[config.mk]
export PLATFORM = asap7
export DESIGN_NAME = buzzer_sequencer
export DESIGN_NICKNAME = d
export VERILOG_FILES = /design/src/rtl/buzzer_sequencer.sv
export SDC_FILE = /design/constraint.sdc
export NUM_CORES = 1
export LEC_CHECK = 0
export BUFFER_PORTS_ARGS = -buffer_cell BUFx2_ASAP7_75t_R
export CAP_MARGIN = 20
export CORE_MARGIN = 1
export CORE_UTILIZATION = 45
export CORNER = TC
export DETAILED_ROUTE_END_ITERATION = 16
export PLACE_DENSITY = 0.71
export REMOVE_ABC_BUFFERS = 1
export SLEW_MARGIN = 20
export SYNTH_ARGS = -nofsm -noshare
export SYNTH_HDL_FRONTEND = slang
export SYNTH_SLANG_ARGS = --single-unit
[constraint.sdc]
# times in ps, capacitances in fF
create_clock -name clk -period 430 [get_ports clk]
set_clock_uncertainty 15 [all_clocks]
set_input_delay 21.5 -clock clk [delete_from_list [all_inputs] [get_ports clk]]
set_output_delay 21.5 -clock clk [all_outputs]
set_load 0.5 [all_outputs]
[src/rtl/buzzer_sequencer.sv]
// rtl/buzzer_sequencer.sv - prioritised, preemptive tone sequencer for the panel piezo buzzer
//
// Purpose: single owner of the piezo. Accepts one-cycle tone requests (key click,
// password accept, password reject), arbitrates them FAIL > PASS > KEY with
// preemption, and plays each tone as a timed 50% square wave. The reject tone
// contains a silent gap.
//
// Ports:
//   clk        system clock
//   rst_n      asynchronous active-low reset
//   req_key    one-cycle pulse: keypad click request
//   req_pass   one-cycle pulse: accept tone request
//   req_fail   one-cycle pulse: reject tone request
//   mute       level: forces buzzer low while sequencing continues
//   buzzer     piezo drive, registered
//   busy       high while any tone is in progress
//   tone       current tone: 00 idle, 01 key, 10 pass, 11 fail
//   tone_done  one-cycle pulse when a tone ends naturally

module buzzer_sequencer #(
  parameter int unsigned KEY_HALF       = 50000,
  parameter int unsigned KEY_LEN        = 10000000,
  parameter int unsigned PASS_HALF      = 25000,
  parameter int unsigned PASS_LEN       = 30000000,
  parameter int unsigned FAIL_HALF      = 100000,
  parameter int unsigned FAIL_LEN       = 15000000,
  parameter int unsigned FAIL_GAP_START = 5000000,
  parameter int unsigned FAIL_GAP_END   = 10000000
) (
  input  logic       clk,
  input  logic       rst_n,
  input  logic       req_key,
  input  logic       req_pass,
  input  logic       req_fail,
  input  logic       mute,
  output logic       buzzer,
  output logic       busy,
  output logic [1:0] tone,
  output logic       tone_done
);

  // State encoding doubles as the priority level and as the tone output code.
  typedef enum logic [1:0] {
    S_IDLE = 2'b00,
    S_KEY  = 2'b01,
    S_PASS = 2'b10,
    S_FAIL = 2'b11
  } state_t;

  localparam logic [31:0] K_HALF  = 32'(KEY_HALF);
  localparam logic [31:0] K_LEN   = 32'(KEY_LEN);
  localparam logic [31:0] P_HALF  = 32'(PASS_HALF);
  localparam logic [31:0] P_LEN   = 32'(PASS_LEN);
  localparam logic [31:0] F_HALF  = 32'(FAIL_HALF);
  localparam logic [31:0] F_LEN   = 32'(FAIL_LEN);
  localparam logic [31:0] F_GAP_S = 32'(FAIL_GAP_START);
  localparam logic [31:0] F_GAP_E = 32'(FAIL_GAP_END);

  state_t      state, state_n, req_state;
  logic [31:0] dur, dur_n, half, half_n;
  logic [31:0] cur_half, cur_len;
  logic        sq, sq_n, done_n, gap_n, req_any;

  // Highest-priority request this cycle; lower ones are simply dropped.
  always_comb begin
    req_state = S_IDLE;
    if (req_fail)      req_state = S_FAIL;
    else if (req_pass) req_state = S_PASS;
    else if (req_key)  req_state = S_KEY;
    req_any = req_fail | req_pass | req_key;
  end

  always_comb begin
    cur_half = K_HALF;
    cur_len  = K_LEN;
    case (state)
      S_PASS: begin cur_half = P_HALF; cur_len = P_LEN; end
      S_FAIL: begin cur_half = F_HALF; cur_len = F_LEN; end
      default: begin cur_half = K_HALF; cur_len = K_LEN; end
    endcase
  end

  always_comb begin
    state_n = state;
    dur_n   = dur;
    half_n  = half;
    sq_n    = sq;
    done_n  = 1'b0;
    // Acceptance is checked first so a request on the terminating edge wins
    // and suppresses tone_done.
    if (req_any && (logic'(1'b1) && (2'(req_state) >= 2'(state)))) begin
      state_n = req_state;
      dur_n   = 32'd0;
      half_n  = 32'd0;
      sq_n    = 1'b1;
    end else if (state != S_IDLE) begin
      if (dur == cur_len - 32'd1) begin
        state_n = S_IDLE;
        dur_n   = 32'd0;
        half_n  = 32'd0;
        sq_n    = 1'b0;
        done_n  = 1'b1;
      end else begin
        dur_n = dur + 32'd1;
        if (half == cur_half - 32'd1) begin
          half_n = 32'd0;
          sq_n   = ~sq;
        end else begin
          half_n = half + 32'd1;
        end
      end
    end
    gap_n = (state_n == S_FAIL) && (dur_n >= F_GAP_S) && (dur_n < F_GAP_E);
  end

  // buzzer is computed from next-state values so the pin comes straight off a flop.
  always_ff @(posedge clk or negedge rst_n) begin
    if (!rst_n) begin
      state     <= S_IDLE;
      dur       <= 32'd0;
      half      <= 32'd0;
      sq        <= 1'b0;
      buzzer    <= 1'b0;
      tone_done <= 1'b0;
    end else begin
      state     <= state_n;
      dur       <= dur_n;
      half      <= half_n;
      sq        <= sq_n;
      buzzer    <= sq_n & ~gap_n & ~mute;
      tone_done <= done_n;
    end
  end

  assign busy = (state != S_IDLE);
  assign tone = state;

endmodule

[asap7_excerpts/config.mk]
# From asap7/config.mk (excerpt)
# A value set with ?= is a default, which the design's own settings replace.
export DONT_USE_CELLS          = *x1p*_ASAP7* *xp*_ASAP7*
export DONT_USE_CELLS          += SDF* ICG*
export IO_PLACER_H             ?= M4
export IO_PLACER_V             ?= M5
export PLACE_DENSITY ?= 0.60
export MIN_ROUTING_LAYER       ?= M2
export MIN_CLK_ROUTING_LAYER   ?= M4
export MAX_ROUTING_LAYER       ?= M7
[asap7_excerpts/tech.lef]
# From asap7/lef/asap7_tech_1x_201209.lef (excerpt)
LAYER M2
  TYPE ROUTING ;
  DIRECTION HORIZONTAL ;
  WIDTH 0.018 ;
  PITCH 0.045 0.036 ;
END M2
LAYER M3
  TYPE ROUTING ;
  DIRECTION VERTICAL ;
  PITCH 0.036 ;
  WIDTH 0.018 ;
END M3
LAYER M4
  TYPE ROUTING ;
  DIRECTION HORIZONTAL ;
  PITCH 0.048 ;
  WIDTH 0.024 ;
END M4
LAYER M5
  TYPE ROUTING ;
  DIRECTION VERTICAL ;
  PITCH 0.048 ;
  WIDTH 0.024 ;
END M5
LAYER M6
  TYPE ROUTING ;
  DIRECTION HORIZONTAL ;
  PITCH 0.064 ;
  WIDTH 0.032 ;
END M6
LAYER M7
  TYPE ROUTING ;
  DIRECTION VERTICAL ;
  PITCH 0.064 ;
  WIDTH 0.032 ;
  TYPE ROUTING ;
  DIRECTION VERTICAL ;
END M7
# From asap7/lef/asap7sc7p5t_28_R_1x_220121a.lef (excerpt)
SITE asap7sc7p5t
  CLASS CORE ;
  SIZE 0.054 BY 0.270 ;
END asap7sc7p5t
[asap7_excerpts/setRC.tcl]
# From asap7/setRC.tcl (excerpt)
# Resistance in kohm and capacitance in fF, per um of wire. Final timing uses extracted values instead.
set_layer_rc -layer M2 -resistance 4.62311E-02 -capacitance 1.84542E-01
set_layer_rc -layer M3 -resistance 3.63251E-02 -capacitance 1.53955E-01
set_layer_rc -layer M4 -resistance 2.03083E-02 -capacitance 1.89434E-01
set_layer_rc -layer M5 -resistance 1.93005E-02 -capacitance 1.71593E-01
set_layer_rc -layer M6 -resistance 1.18619E-02 -capacitance 1.76146E-01
set_layer_rc -layer M7 -resistance 1.25311E-02 -capacitance 1.47030E-01
set_wire_rc -signal -resistance 3.23151E-02 -capacitance 1.73323E-01
set_wire_rc -clock -resistance 5.13971E-02 -capacitance 1.44549E-01
[asap7_excerpts/cells.lib]
/* Parts of the Liberty data used for synthesis and timing (excerpt, values as in the source). It
   holds, for a selection of cell families, the type with the most total area after synthesis of the
   first run. It also covers part of the worst setup path after synthesis of the first run. Some of
   that path's arcs have their delay table, in full. Where several tables fit an arc's edges, the
   slowest sets its delay; tables that set no delay on this path are left out. The other tables are
   samples, cut to their first index points. All files have the units and conditions of the first.
   Other cells, attributes and tables are omitted. */
/* asap7/lib/NLDM/asap7sc7p5t_AO_RVT_TT_nldm_211120.lib.gz */
library (asap7sc7p5t_AO_RVT_TT_nldm_211120) {
  delay_model : table_lookup;
  capacitive_load_unit (1,ff);
  leakage_power_unit : "1pW";
  time_unit : "1ps";
  voltage_unit : "1V";
  nom_temperature : 25;
  nom_voltage : 0.7;
  operating_conditions (PVT_0P7V_25C) {
    process : 1;
    temperature : 25;
    voltage : 0.7;
  }
  lu_table_template (delay_template_7x7_x1) {
    variable_1 : input_net_transition;
    variable_2 : total_output_net_capacitance;
  }
  cell (AO211x2_ASAP7_75t_R) {
    area : 0.23328;
    pin (Y) {
      direction : output;
      function : "(A1 * A2) + (B) + (C)";
      max_capacitance : 92.16;
      timing () {
        related_pin : "B";
        timing_sense : positive_unate;
        timing_type : combinational;
        when : "(A1 * !A2 * !C)";
        cell_fall (delay_template_7x7_x1) {
          index_1 ("5, 10, 20, 40, 80, 160, 320");
          index_2 ("1.44, 2.88, 5.76, 11.52, 23.04, 46.08, 92.16");
          values ( \
            "23.6609, 27.1144, 32.8475, 42.9282, 61.9495, 99.4853, 174.362", \
            "24.9436, 28.4097, 34.1446, 44.2243, 63.2577, 100.794, 175.673", \
            "27.4409, 30.8965, 36.6378, 46.7245, 65.7592, 103.3, 178.177", \
            "31.7855, 35.3094, 41.164, 51.2613, 70.3104, 107.867, 182.748", \
            "37.841, 41.509, 47.4799, 57.8115, 77.0859, 114.71, 189.535", \
            "45.6947, 49.5234, 55.7742, 66.2762, 85.5996, 123.534, 198.533", \
            "55.2529, 59.6668, 66.4016, 77.3183, 96.8263, 134.542, 209.512" \
          );
        }
      }
    }
    pin (A1) {
      direction : input;
      capacitance : 0.904652;
    }
    pin (A2) {
      direction : input;
      capacitance : 0.85239;
    }
    pin (B) {
      direction : input;
      capacitance : 0.820134;
    }
    pin (C) {
      direction : input;
      capacitance : 0.859869;
    }
  }
}
/* asap7/lib/NLDM/asap7sc7p5t_SEQ_RVT_TT_nldm_220123.lib */
library (asap7sc7p5t_SEQ_RVT_TT_nldm_220123) {
  power_lut_template (passive_power_template_7x1) {
    variable_1 : input_transition_time;
  }
  cell (DFFASRHQNx1_ASAP7_75t_R) {
    area : 0.37908;
    leakage_power () {
      value : 288.555;
    }
    pin (QN) {
      direction : output;
      function : "IQN";
      max_capacitance : 46.08;
    }
    pin (CLK) {
      direction : input;
      capacitance : 0.462899;
      internal_power () {
        when : "(!D * !RESETN * !SETN * !QN)";
        rise_power (passive_power_template_7x1) {
          index_1 ("5, 10, 20");
          values ( \
            "0.267014, 0.264108, 0.259228" \
          );
        }
      }
    }
    pin (D) {
      direction : input;
      capacitance : 0.561679;
    }
    pin (RESETN) {
      direction : input;
      capacitance : 0.73979;
    }
    pin (SETN) {
      direction : input;
      capacitance : 1.07945;
    }
    ff (IQN,IQNN) {
      clear : "!SETN";
      clocked_on : "CLK";
      next_state : "!D";
      preset : "!RESETN";
    }
  }
}
/* asap7/lib/NLDM/asap7sc7p5t_SIMPLE_RVT_TT_nldm_211120.lib.gz */
library (asap7sc7p5t_SIMPLE_RVT_TT_nldm_211120) {
  lu_table_template (delay_template_7x7_x1) {
    variable_1 : input_net_transition;
    variable_2 : total_output_net_capacitance;
  }
  power_lut_template (power_template_7x7_x1) {
    variable_1 : input_transition_time;
    variable_2 : total_output_net_capacitance;
  }
  cell (AND3x1_ASAP7_75t_R) {
    area : 0.08748;
    leakage_power () {
      value : 100.76;
    }
    pin (Y) {
      direction : output;
      function : "(A * B * C)";
      max_capacitance : 46.08;
      internal_power () {
        related_pin : "C";
        rise_power (power_template_7x7_x1) {
          index_1 ("5, 10");
          index_2 ("0.72, 1.44");
          values ( \
            "0.0961498, 0.100344", \
            "0.092988, 0.09699" \
          );
        }
      }
    }
    pin (A) {
      direction : input;
      capacitance : 0.589755;
    }
    pin (B) {
      direction : input;
      capacitance : 0.553015;
    }
    pin (C) {
      direction : input;
      capacitance : 0.55229;
    }
  }
  cell (NAND2x1_ASAP7_75t_R) {
    area : 0.08748;
    leakage_power () {
      value : 91.2355;
    }
    pin (Y) {
      direction : output;
      function : "(!A) + (!B)";
      max_capacitance : 46.08;
    }
    pin (A) {
      direction : input;
      capacitance : 0.990183;
    }
    pin (B) {
      direction : input;
      capacitance : 0.990331;
    }
  }
  cell (OR3x1_ASAP7_75t_R) {
    area : 0.08748;
    leakage_power () {
      value : 98.7865;
    }
    pin (Y) {
      direction : output;
      function : "(A) + (B) + (C)";
      max_capacitance : 46.08;
      timing () {
        related_pin : "B";
        timing_sense : positive_unate;
        timing_type : combinational;
        cell_fall (delay_template_7x7_x1) {
          index_1 ("5, 10, 20, 40, 80, 160, 320");
          index_2 ("0.72, 1.44, 2.88, 5.76, 11.52, 23.04, 46.08");
          values ( \
            "27.4302, 31.0292, 36.947, 47.2419, 66.3424, 103.807, 178.462", \
            "28.5706, 32.1562, 38.094, 48.3869, 67.5059, 104.964, 179.622", \
            "30.9661, 34.5532, 40.4876, 50.7821, 69.9154, 107.366, 182.025", \
            "35.4464, 39.0772, 45.0603, 55.3883, 74.5117, 111.955, 186.613", \
            "42.1911, 46.0072, 52.2006, 62.8343, 82.1971, 119.682, 194.327", \
            "52.2049, 56.285, 62.7755, 73.5906, 93.0974, 131.046, 205.641", \
            "67.7803, 72.1708, 79.2073, 90.3937, 110.074, 147.822, 223.104" \
          );
        }
      }
    }
    pin (A) {
      direction : input;
      capacitance : 0.591509;
    }
    pin (B) {
      direction : input;
      capacitance : 0.553062;
    }
    pin (C) {
      direction : input;
      capacitance : 0.553348;
    }
  }
}
# Word-level counts from Yosys, hierarchy flattened
# Cells that the tools add are included.
dict set report classes {
  reduce_logical 5
  bitwise_logic 7
  n_lt_le_gt_ge 3
  mux 22
  n_addsub 4
  n_eq_ne 5
}
# op n
set ops {}
lappend ops {{$mux W32} 7}
lappend ops {{$add A32 B1 Y32 const B} 2}
lappend ops {{$eq A32 B32 Y1} 2}
lappend ops {{$sub A32 B1 Y32 const B} 2}
lappend ops {{$pmux W25 S2} 1}
lappend ops {{$pmux W17 S2} 1}
lappend ops {{$ge A32 B23 Y1 const B} 1}
lappend ops {{$lt A32 B24 Y1 const B} 1}
lappend ops {{$mux W2} 5}
lappend ops {{$mux W1} 8}
lappend ops {{$eq A2 B2 Y1 const B} 3}
lappend ops {{$reduce_bool A2 Y1} 2}
lappend ops {{$logic_and A1 B1 Y1} 3}
lappend ops {{$not A1 Y1} 3}
lappend ops {{$and A1 B1 Y1} 2}
lappend ops {{$ge A2 B2 Y1} 1}
lappend ops {{$or A1 B1 Y1} 2}
dict set report totals {
  input_bits 6
  output_inout_bits 5
  elab_cells 52
  regBits 69
}

# Longest topological paths before layout
# Gate-level depths: netlist of the first run.
dict set report depth {
  ltp_word 13
  ltp_mapped 12
  ltp_nobuf 10
}

# Worst setup path after synthesis of the first run
# OpenSTA, ideal clock, no wires.
dict set report synth_path {
  kind {register -> register}
  startpoint {reg half[1]}
  endpoint {reg half[31]}
  arrival_ps 415.1
  setup_slack_ps -18.6
  path_stages_with_launch 10
  cell_sequence {DFFASRHQNx1 OR3x1 AO211x2 OR3x1 OR5x1 BUFx3 OR5x1 OR3x1 XOR2x2 AND2x4}
}
dict set report synth_between {
  elab_chain_len 5
}
# item line_no
set synth_rtl {}
lappend synth_rtl {{start: declaration} 60} ;# logic [31:0] dur, dur_n, half, half_n;
lappend synth_rtl {{start signal: assignment} 128} ;# half <= half_n;
lappend synth_rtl {{$add A32 B1 Y32 / $eq A32 B32 Y1 (equally long branches)} {109, 105}}
lappend synth_rtl {{$mux W32 (*)} 105} ;# if (half == cur_half - 32'd1) begin
lappend synth_rtl {{$mux W32 (*)} 97} ;# if (dur == cur_len - 32'd1) begin
lappend synth_rtl {{$mux W32 (*)} 96} ;# end else if (state != S_IDLE) begin
lappend synth_rtl {{$mux W32 (*)} 91} ;# if (req_any && (logic'(1'b1) && (2'(req_state) >= 2'(state)))) begin
# Mark *: on every way between the ends. The rest lies on a longest branch, timed or not. The select of a mux whose other input is x is not followed.
# A chain may end at the register's enable or synchronous reset.

# Worst setup path after layout of the first run
dict set report layout_path {
  startpoint {reg dur[1]}
  endpoint {reg buzzer}
}
dict set report layout_between {
  elab_chain_len 10
}
# item line_no
set layout_rtl {}
lappend layout_rtl {{start: declaration} 60}
lappend layout_rtl {{start signal: assignment} 127} ;# dur <= dur_n;
lappend layout_rtl {{$add A32 B1 Y32 / $eq A32 B32 Y1 (equally long branches)} {104, 97}}
lappend layout_rtl {{$mux W32 / $mux W2 (equally long branches)} 97}
lappend layout_rtl {{$mux W32 / $mux W2 (equally long branches)} 96}
lappend layout_rtl {{$mux W32 / $mux W2 (equally long branches)} 91}
lappend layout_rtl {{$ge A32 B23 Y1 / $eq A2 B2 Y1 (equally long branches)} 113} ;# gap_n = (state_n == S_FAIL) && (dur_n >= F_GAP_S) && (dur_n < F_GAP_E);
lappend layout_rtl {{$logic_and A1 B1 Y1 (2 in series)} 113}
lappend layout_rtl {{$not A1 Y1} 130} ;# buzzer <= sq_n & ~gap_n & ~mute;
lappend layout_rtl {{$and A1 B1 Y1 (*) (2 in series)} 130}
lappend layout_rtl {{end signal: assignment} 130}
lappend layout_rtl {{end: declaration} 36} ;# output logic buzzer,
# Mark *: on every way between the ends. The rest lies on a longest branch, timed or not.

# Use of the excerpt's cells after synthesis of the first run
# cell n total_area_um2
set synth_cell_usage {}
lappend synth_cell_usage {DFFASRHQNx1 69 26.157}
lappend synth_cell_usage {AND3x1 43 3.762}
lappend synth_cell_usage {OR3x1 34 2.974}
lappend synth_cell_usage {NAND2x1 31 2.712}
lappend synth_cell_usage {AO211x2 3 0.700}
lappend synth_cell_usage {{other types (32)} 260 27.352}
lappend synth_cell_usage {total 440 63.656}

# Cell delays on the worst setup path before layout of the first run
# OpenSTA, ideal clock, no wires.
dict set report synth_path_start {
  kind {register -> register}
  launch_clk_at_ps 0.0
}
# cell pins edges input_slew_ps load_fF arc_delay_ps out_arrival_ps
set synth_arcs {}
lappend synth_arcs {DFFASRHQNx1 {CLK -> QN} {rise -> fall} 0.0 2.61 63.8 63.8}
lappend synth_arcs {OR3x1 {A -> Y} {fall -> fall} 36.2 3.37 45.5 109.2}
lappend synth_arcs {AO211x2 {B -> Y} {fall -> fall} 29.5 5.26 37.8 147.0}
lappend synth_arcs {OR3x1 {B -> Y} {fall -> fall} 23.9 4.13 45.9 192.9}
lappend synth_arcs {OR5x1 {C -> Y} {fall -> fall} 34.1 0.63 48.3 241.2}
lappend synth_arcs {BUFx3 {A -> Y} {fall -> fall} 15.6 5.48 26.0 267.2}
lappend synth_arcs {OR5x1 {D -> Y} {fall -> fall} 16.9 2.60 57.6 324.8}
lappend synth_arcs {OR3x1 {C -> Y} {fall -> fall} 29.9 1.50 36.9 361.7}
lappend synth_arcs {XOR2x2 {B -> Y} {fall -> rise} 17.8 0.99 35.8 397.5}
lappend synth_arcs {AND2x4 {B -> Y} {rise -> rise} 11.0 0.56 17.6 415.1}
dict set report synth_capture {
  arrival_ps 415.1
  required_time_ps 396.5
  setup_slack_ps -18.6
}

==> results of run 1 <==
-- layer usage --
metal  vias up  track usage  wire (um)
M1        1784            -          -
M2        2737        0.199        505
M3         281        0.178        686
M4          22       0.0168        105
M5           0       0.0231         25
M6           0            0          0
M7           -            0          0
-- flip-flops by register name, indices dropped and copies added (netlist names) --
name       count
sq             1
tone_done      1
buzzer         1
half          32
tone           2
dur           32
-- cells in the final DEF (no fill, tap or decap), types with 3 or more instances in the layout --
master                   count
DFFASRHQNx1_ASAP7_75t_R     69
TIEHIx1_ASAP7_75t_R         69
BUFx3_ASAP7_75t_R           48
AND3x1_ASAP7_75t_R          43
OR3x1_ASAP7_75t_R           34
INVx1_ASAP7_75t_R           32
NAND2x1_ASAP7_75t_R         31
OR2x2_ASAP7_75t_R           23
BUFx2_ASAP7_75t_R           22
OAI21x1_ASAP7_75t_R         21
AND2x2_ASAP7_75t_R          19
OR4x1_ASAP7_75t_R           16
AND5x1_ASAP7_75t_R          15
XNOR2x2_ASAP7_75t_R         13
NOR2x1_ASAP7_75t_R          12
OA211x2_ASAP7_75t_R         11
AO21x1_ASAP7_75t_R          10
OR5x1_ASAP7_75t_R            9
XOR2x2_ASAP7_75t_R           9
AND4x1_ASAP7_75t_R           9
BUFx4_ASAP7_75t_R            9
AOI21x1_ASAP7_75t_R          7
OA21x2_ASAP7_75t_R           6
OA31x2_ASAP7_75t_R           5
NOR3x1_ASAP7_75t_R           3
AOI211x1_ASAP7_75t_R         3
AO221x1_ASAP7_75t_R          3
AO211x2_ASAP7_75t_R          3
BUFx10_ASAP7_75t_R           3
BUFx6f_ASAP7_75t_R           3
-- final cells by class --
type	count	area [um^2]	share of cell area
timing repair buffer	72	6.17	0.0813
tie	69	3.02	0.0398
inverter	32	1.40	0.0185
clock buffer	15	1.95	0.0258
clock inverter	1	0.0875	0.00115
multi-input combinational	319	34.6	0.456
sequential	69	26.2	0.345
tap	86	2.51	0.0331
-- cell families after synthesis --
family	share of synthesized area
AOI/OAI and AO/OA	0.156
xor gates and xnor gates	0.0609
buffers and inverters	0.0470
DFF	0.411
other	0.000687
and+or+nand+nor	0.325
-- critical path, cell delays in order, from the launching register on --
cell	delay (ps)
DFFASRHQNx1_ASAP7_75t_R	64
OR5x1_ASAP7_75t_R	59
OR5x1_ASAP7_75t_R	54
BUFx6f_ASAP7_75t_R	26
OR4x1_ASAP7_75t_R	47
XNOR2x1_ASAP7_75t_R	30
OA211x2_ASAP7_75t_R	36
AOI21x1_ASAP7_75t_R	12
AND4x1_ASAP7_75t_R	33
OA31x2_ASAP7_75t_R	29
-- power groups by stage --
stage / clock network [uW] / registers [uW] / logic, uW
3_5_place_dp: 0 / 113 / 22.8
3_3_place_gp: 0 / 113 / 22.4
5_1_grt: 161 / 110 / 26.6
2_1_floorplan: 0 / 113 / 12.7
6_report: 153 / 110 / 25.0
4_1_cts: 154 / 110 / 24.1
-- through the flow --
step	instance area, um^2	hold slack [ps]	TNS (ps)	utilization
2_1_floorplan	65.0	-14.7	-528	-
4_1_cts	75.2	4.90	0	0.548
5_1_grt	75.8	3.71	-2.87	0.552
3_3_place_gp	72.3	42.5	0	0.527
6_report	75.8	7.19	0	0.552
3_5_place_dp	72.3	42.7	0	0.527
-- timing repair --
item                                    4_1_cts  5_1_grt
endpoints found under the setup margin        0        1
hold buffers                                 11        0
hold endpoints to repair                     41        0
setup buffers                                 0        6
gates resized for setup                       0        3
-- final timing paths --
check	end	from	slack [ps]
max in group asynchronous	dur[6]	rst_n	314
worst min-delay path	tone[1]	req_fail	7
worst max-delay path	buzzer	dur[1]	6
min in group asynchronous	dur[15]	rst_n	9
worst max register to register	buzzer	dur[1]	6
worst min register to register	dur[29]	dur[29]	57
==> out/qor.log, run 1 <==
qor: run_status.run_status finished, final reports clean
qor: floorplanning.core.rowCount 43
qor: sta.timing.final.max_slew_violations 0
qor: sta.worst_case_headroom_to_the_max_slew_limit 0.454
qor: global_route.grt_first_pass_wirelength 2160 um
qor: power.power_report.internal_total 202 uW
qor: sta.shortest_clock_period_the_worst_path_allows_after_layout 424 ps
qor: critical_path.worstSetupStartpointType flip-flop
qor: power.sw_frac_of_total 0.295
qor: place.io_buffers 10
qor: clock_tree.ctsHtreeMaxLevel 3
qor: yosys.ys_dominant_reg_cell DFFASRHQNx1_ASAP7_75t_R
qor: power.power_density 3790 nW/um^2
qor: routing.dr.pass1.iters 4
qor: global_route.overflow 0
qor: routing.final_antenna_net_count 0
qor: critical_path.worst-endpoint-arrival 454 ps
qor: sta.rsz0062_at_grt true
qor: floorplanning.chipHeight 13.9 um
qor: global_route.gr-usage-all-layers 0.0856
qor: floorplanning.die_w 13.9 um
qor: routing.via_per_inst 7.28
qor: place.post-place-ws 8.54 ps
qor: layout.antenna_cells 0
qor: yosys.netlist_top_cells_area DFFASRHQNx1_ASAP7_75t_R 41%, AND3x1_ASAP7_75t_R 5.9%, OR3x1_ASAP7_75t_R 4.7%
qor: floorplanning.overall_die_area 193 um^2
qor: power.power_frac_clock 0.532
qor: routing.detail_route.drc_violations 0
qor: routing.drt-initial-drc-count 89
qor: critical_path.crit_path_max_fanout 12
qor: critical_path.setup.worst_path.class flip-flop to flip-flop
qor: layout.final_cells 663
qor: power.static-leakage-power 0.0634 uW
qor: power.pwr-share-comb 0.087
qor: place.routability_congestion 0.583
qor: floorplanning.initial_utilization 0.464
qor: global_route.grt_start_max_net_pins 39
qor: place.detailedPlacementHpwl 982 um
qor: floorplanning.design.portCount 11
qor: place.dp.cells 630
qor: sta.fin_crit_sh 0.986
qor: clock_tree.clkSlewWorstSetupHoldPaths 22 ps
qor: yosys.synth.largest_area_cell DFFASRHQNx1_ASAP7_75t_R
qor: min_path.min-delay-path-class primary input to flip-flop
qor: yosys.syn-mean-instance-area 0.145 um^2
qor: sta.fmax 2.36 GHz
qor: power.ir_drop_worst_vdd 1.62 mV
qor: sta.final_hold_vio_count 0
qor: clock_tree.cts_tree built
qor: routing.drt-wirelength-per-cell 2.00 um
qor: yosys.seq_area_frac_synth 0.411
qor: critical_path.worst-endpoint-required 461 ps
qor: sta.setup-violations-final 0
qor: yosys.post-synth-top-count-cell DFFASRHQNx1_ASAP7_75t_R
qor: yosys.synthDominantCellAreaShare 0.411
qor: clock_tree.clock_latency 64 ps
qor: global_route.vias_in_the_first_global_route 4482
qor: clock_tree.tritoncts.num_buffers 9
qor: sta.timing_worst_slew_pin_value 175 ps
qor: layout.syn2layout_area_growth 19.1%
qor: yosys.yosys.cell_types.count 37
qor: routing.postRouteWirelength 1320 um
qor: power.power_switching 84.8 uW
qor: routing.vias 4824
qor: yosys.synth-async-reset-ratio 1.00
qor: yosys.synth_area 63.7 um^2
qor: yosys.syn_warnings 1
qor: clock_tree.cts.sinks 69
qor: layout.num-nets-final 578
qor: layout.filler_cell_count 701
qor: power.sequentialPowerShare 0.381
qor: yosys.synth.cells.most_frequent 69 x DFFASRHQNx1_ASAP7_75t_R, 43 x AND3x1_ASAP7_75t_R, 34 x OR3x1_ASAP7_75t_R, 32 x INVx1_ASAP7_75t_R, 31 x NAND2x1_ASAP7_75t_R
qor: flow_run.maxCapViolations 0
qor: clock_tree.clk_root_buffer_cell BUFx4_ASAP7_75t_R
qor: floorplanning.core_area 137 um^2
qor: clock_tree.clockBufferDepth 2
qor: power.power.total 287 uW
qor: critical_path.timing.critical_path.to_type flip-flop
qor: layout.drive_gt1_frac 0.319
qor: sta.final_critical_path_setup_slack 6.08 ps
qor: min_path.min_delay_path_depth 4
qor: yosys.synthCells 440
qor: critical_path.rr_worst_depth 9
qor: yosys.ys_seq_elements 69
Note: power is estimated with default switching activity, not from simulation.
==> run 2: changes to the inputs <==
BUFFER_PORTS_ARGS = -buffer_cell BUFx4_ASAP7_75t_R   (was -buffer_cell BUFx2_ASAP7_75t_R)
GPL_ROUTABILITY_DRIVEN = 0   (was unset)
==> run 2 against run 1 <==
Compared with the run above:
- critical endpoint unchanged
- sequential cell count unchanged
- utilization decreased by 0.54 points
- power decreased by 6.5%
- the run now ends with hold timing unresolved
- worst hold slack got worse by 11 ps
- via count decreased by 2.2%
- sequential share of layout area increased by 0.34 points
==> out/qor.log, run 2 (synthesis gave the netlist of run 1 again) <==
qor: run_status.run_status finished, violations left
qor: run_status.violations hold timing
qor: global_route.grt_first_pass_wirelength 2070 um
qor: power.static-leakage-power 0.0625 uW
qor: sta.fin_crit_sh 0.991
qor: flow_run.maxCapViolations 0
qor: clock_tree.cts_tree built
qor: floorplanning.overall_die_area 193 um^2
qor: layout.antenna_cells 0
qor: floorplanning.design.portCount 11
qor: floorplanning.initial_utilization 0.464
qor: clock_tree.clk_root_buffer_cell BUFx4_ASAP7_75t_R
qor: critical_path.worst-endpoint-required 461 ps
qor: clock_tree.clock_latency 64 ps
qor: critical_path.worstSetupStartpointType flip-flop
qor: global_route.vias_in_the_first_global_route 4250
qor: sta.tns 0 ps
qor: critical_path.worst-endpoint-arrival 457 ps
qor: layout.drive_gt1_frac 0.307
qor: routing.final_antenna_net_count 0
qor: sta.fmax 2.35 GHz
qor: sta.smallest_hold_slack -4.25 ps
qor: clock_tree.tritoncts.num_buffers 9
qor: power.power.total 269 uW
qor: clock_tree.cts.sinks 69
qor: layout.finalInstanceArea 75.1 um^2
qor: critical_path.timing.critical_path.to_type flip-flop
qor: routing.via_per_inst 7.22
qor: sta.shortest_clock_period_the_worst_path_allows_after_layout 426 ps
qor: global_route.overflow 0
qor: power.power_density 3580 nW/um^2
qor: layout.final-seq-area 26.2 um^2
qor: sta.timing_worst_slew_pin_value 139 ps
qor: place.post_dp_cell_area 72.1 um^2
qor: layout.num-nets-final 568
qor: critical_path.setup.worst_path.class flip-flop to flip-flop
qor: layout.filler_cell_count 711
qor: sta.final_hold_vio_count 4
qor: clock_tree.ctsHtreeMaxLevel 3
qor: layout.multi_input_comb_area 34.6 um^2
qor: routing.drt-initial-drc-count 115
qor: routing.vias 4716
qor: floorplanning.core.rowCount 43
qor: power.ir_drop_worst_vdd 2.12 mV
qor: routing.postRouteWirelength 1290 um
qor: clock_tree.clkSlewWorstSetupHoldPaths 23 ps
qor: layout.syn2layout_area_growth 18.0%
qor: global_route.grt_start_max_net_pins 70
qor: place.io_buffers 10
qor: routing.dr.pass1.iters 4
qor: routing.drt-wirelength-per-cell 1.97 um
qor: floorplanning.core_area 137 um^2
qor: critical_path.crit_path_max_fanout 10
qor: clock_tree.clockBufferDepth 2
qor: place.detailedPlacementHpwl 969 um
qor: global_route.gr-usage-all-layers 0.0837
qor: floorplanning.chipHeight 13.9 um
qor: sta.worst_case_headroom_to_the_max_slew_limit 0.567
qor: floorplanning.die_w 13.9 um
qor: sta.timing.final.max_slew_violations 0
qor: routing.detail_route.drc_violations 0
qor: sta.setup-violations-final 0
qor: min_path.min-delay-path-class primary input to asynchronous set/reset pin
qor: layout.layout_common_cells 69 x DFFASRHQNx1_ASAP7_75t_R, 69 x TIEHIx1_ASAP7_75t_R, 43 x AND3x1_ASAP7_75t_R, 40 x BUFx3_ASAP7_75t_R, 34 x OR3x1_ASAP7_75t_R
==> run 2: worst max-delay path, cell delays in order, from the launching register on <==
cell and delay, ps:
DFFASRHQNx1_ASAP7_75t_R 63, OR5x1_ASAP7_75t_R 59, OR5x1_ASAP7_75t_R 54, BUFx6f_ASAP7_75t_R 25
OR4x1_ASAP7_75t_R 48, XNOR2x1_ASAP7_75t_R 30, OA211x2_ASAP7_75t_R 36, AOI21x1_ASAP7_75t_R 13
AND4x1_ASAP7_75t_R 33, OA31x2_ASAP7_75t_R 29
==> run 2: through the flow <==
stage / setup slack (ps) / std cells / util
after global placement: 12.5 / 624 / 0.525
after CTS: 2.71 / 649 / 0.543
after floorplan: -61.7 / 489 / -
after global routing: -0.881 / 653 / 0.547
after detailed placement: 8.91 / 624 / 0.525
final: 3.88 / 653 / 0.547
==> run 2: final cells by class <==
| cell class | instances | area share |
|---|---|---|
| clock buffer | 12 | 0.0186 |
| clock inverter | 4 | 0.00466 |
| inverter | 32 | 0.0186 |
| multi-input combinational | 319 | 0.460 |
| sequential | 69 | 0.348 |
| tap | 86 | 0.0334 |
| tie | 69 | 0.0402 |
| timing repair buffer | 62 | 0.0761 |
==> run 2: what timing repair did <==
item | 4_1_cts | 5_1_grt
hold buffers | 9 | 0
endpoints found under the setup margin | 0 | 1
hold endpoints to repair | 71 | 0
setup buffers | 0 | 4
==> run 2: worst paths after layout <==
check / from / endpoint / slack [ps] / cells after the start
max in group asynchronous: rst_n / dur[6] / 352 / 4
min in group clk: mute / buzzer / 5 / 4
hold / removal: rst_n / half[21] / -4 / 4
hold reg to reg: dur[29] / dur[29] / 58 / 1
setup reg to reg: dur[4] / buzzer / 4 / 9
setup / recovery: dur[4] / buzzer / 4 / 9
==> run 2: metal layers <==
metal | GRT usage | wire length [um]
M5 | 0.0161 | 17
M4 | 0.0259 | 108
M2 | 0.186 | 465
M6 | 0 | 0
M3 | 0.179 | 695
M7 | 0 | 0
==> run 2: where the power goes <==
group          internal [uW]  total [uW]  switching, uW
clock network           63.7         135           71.8
registers                109         110           1.08
logic                   7.82        23.5           15.6
total                    180         269           88.4
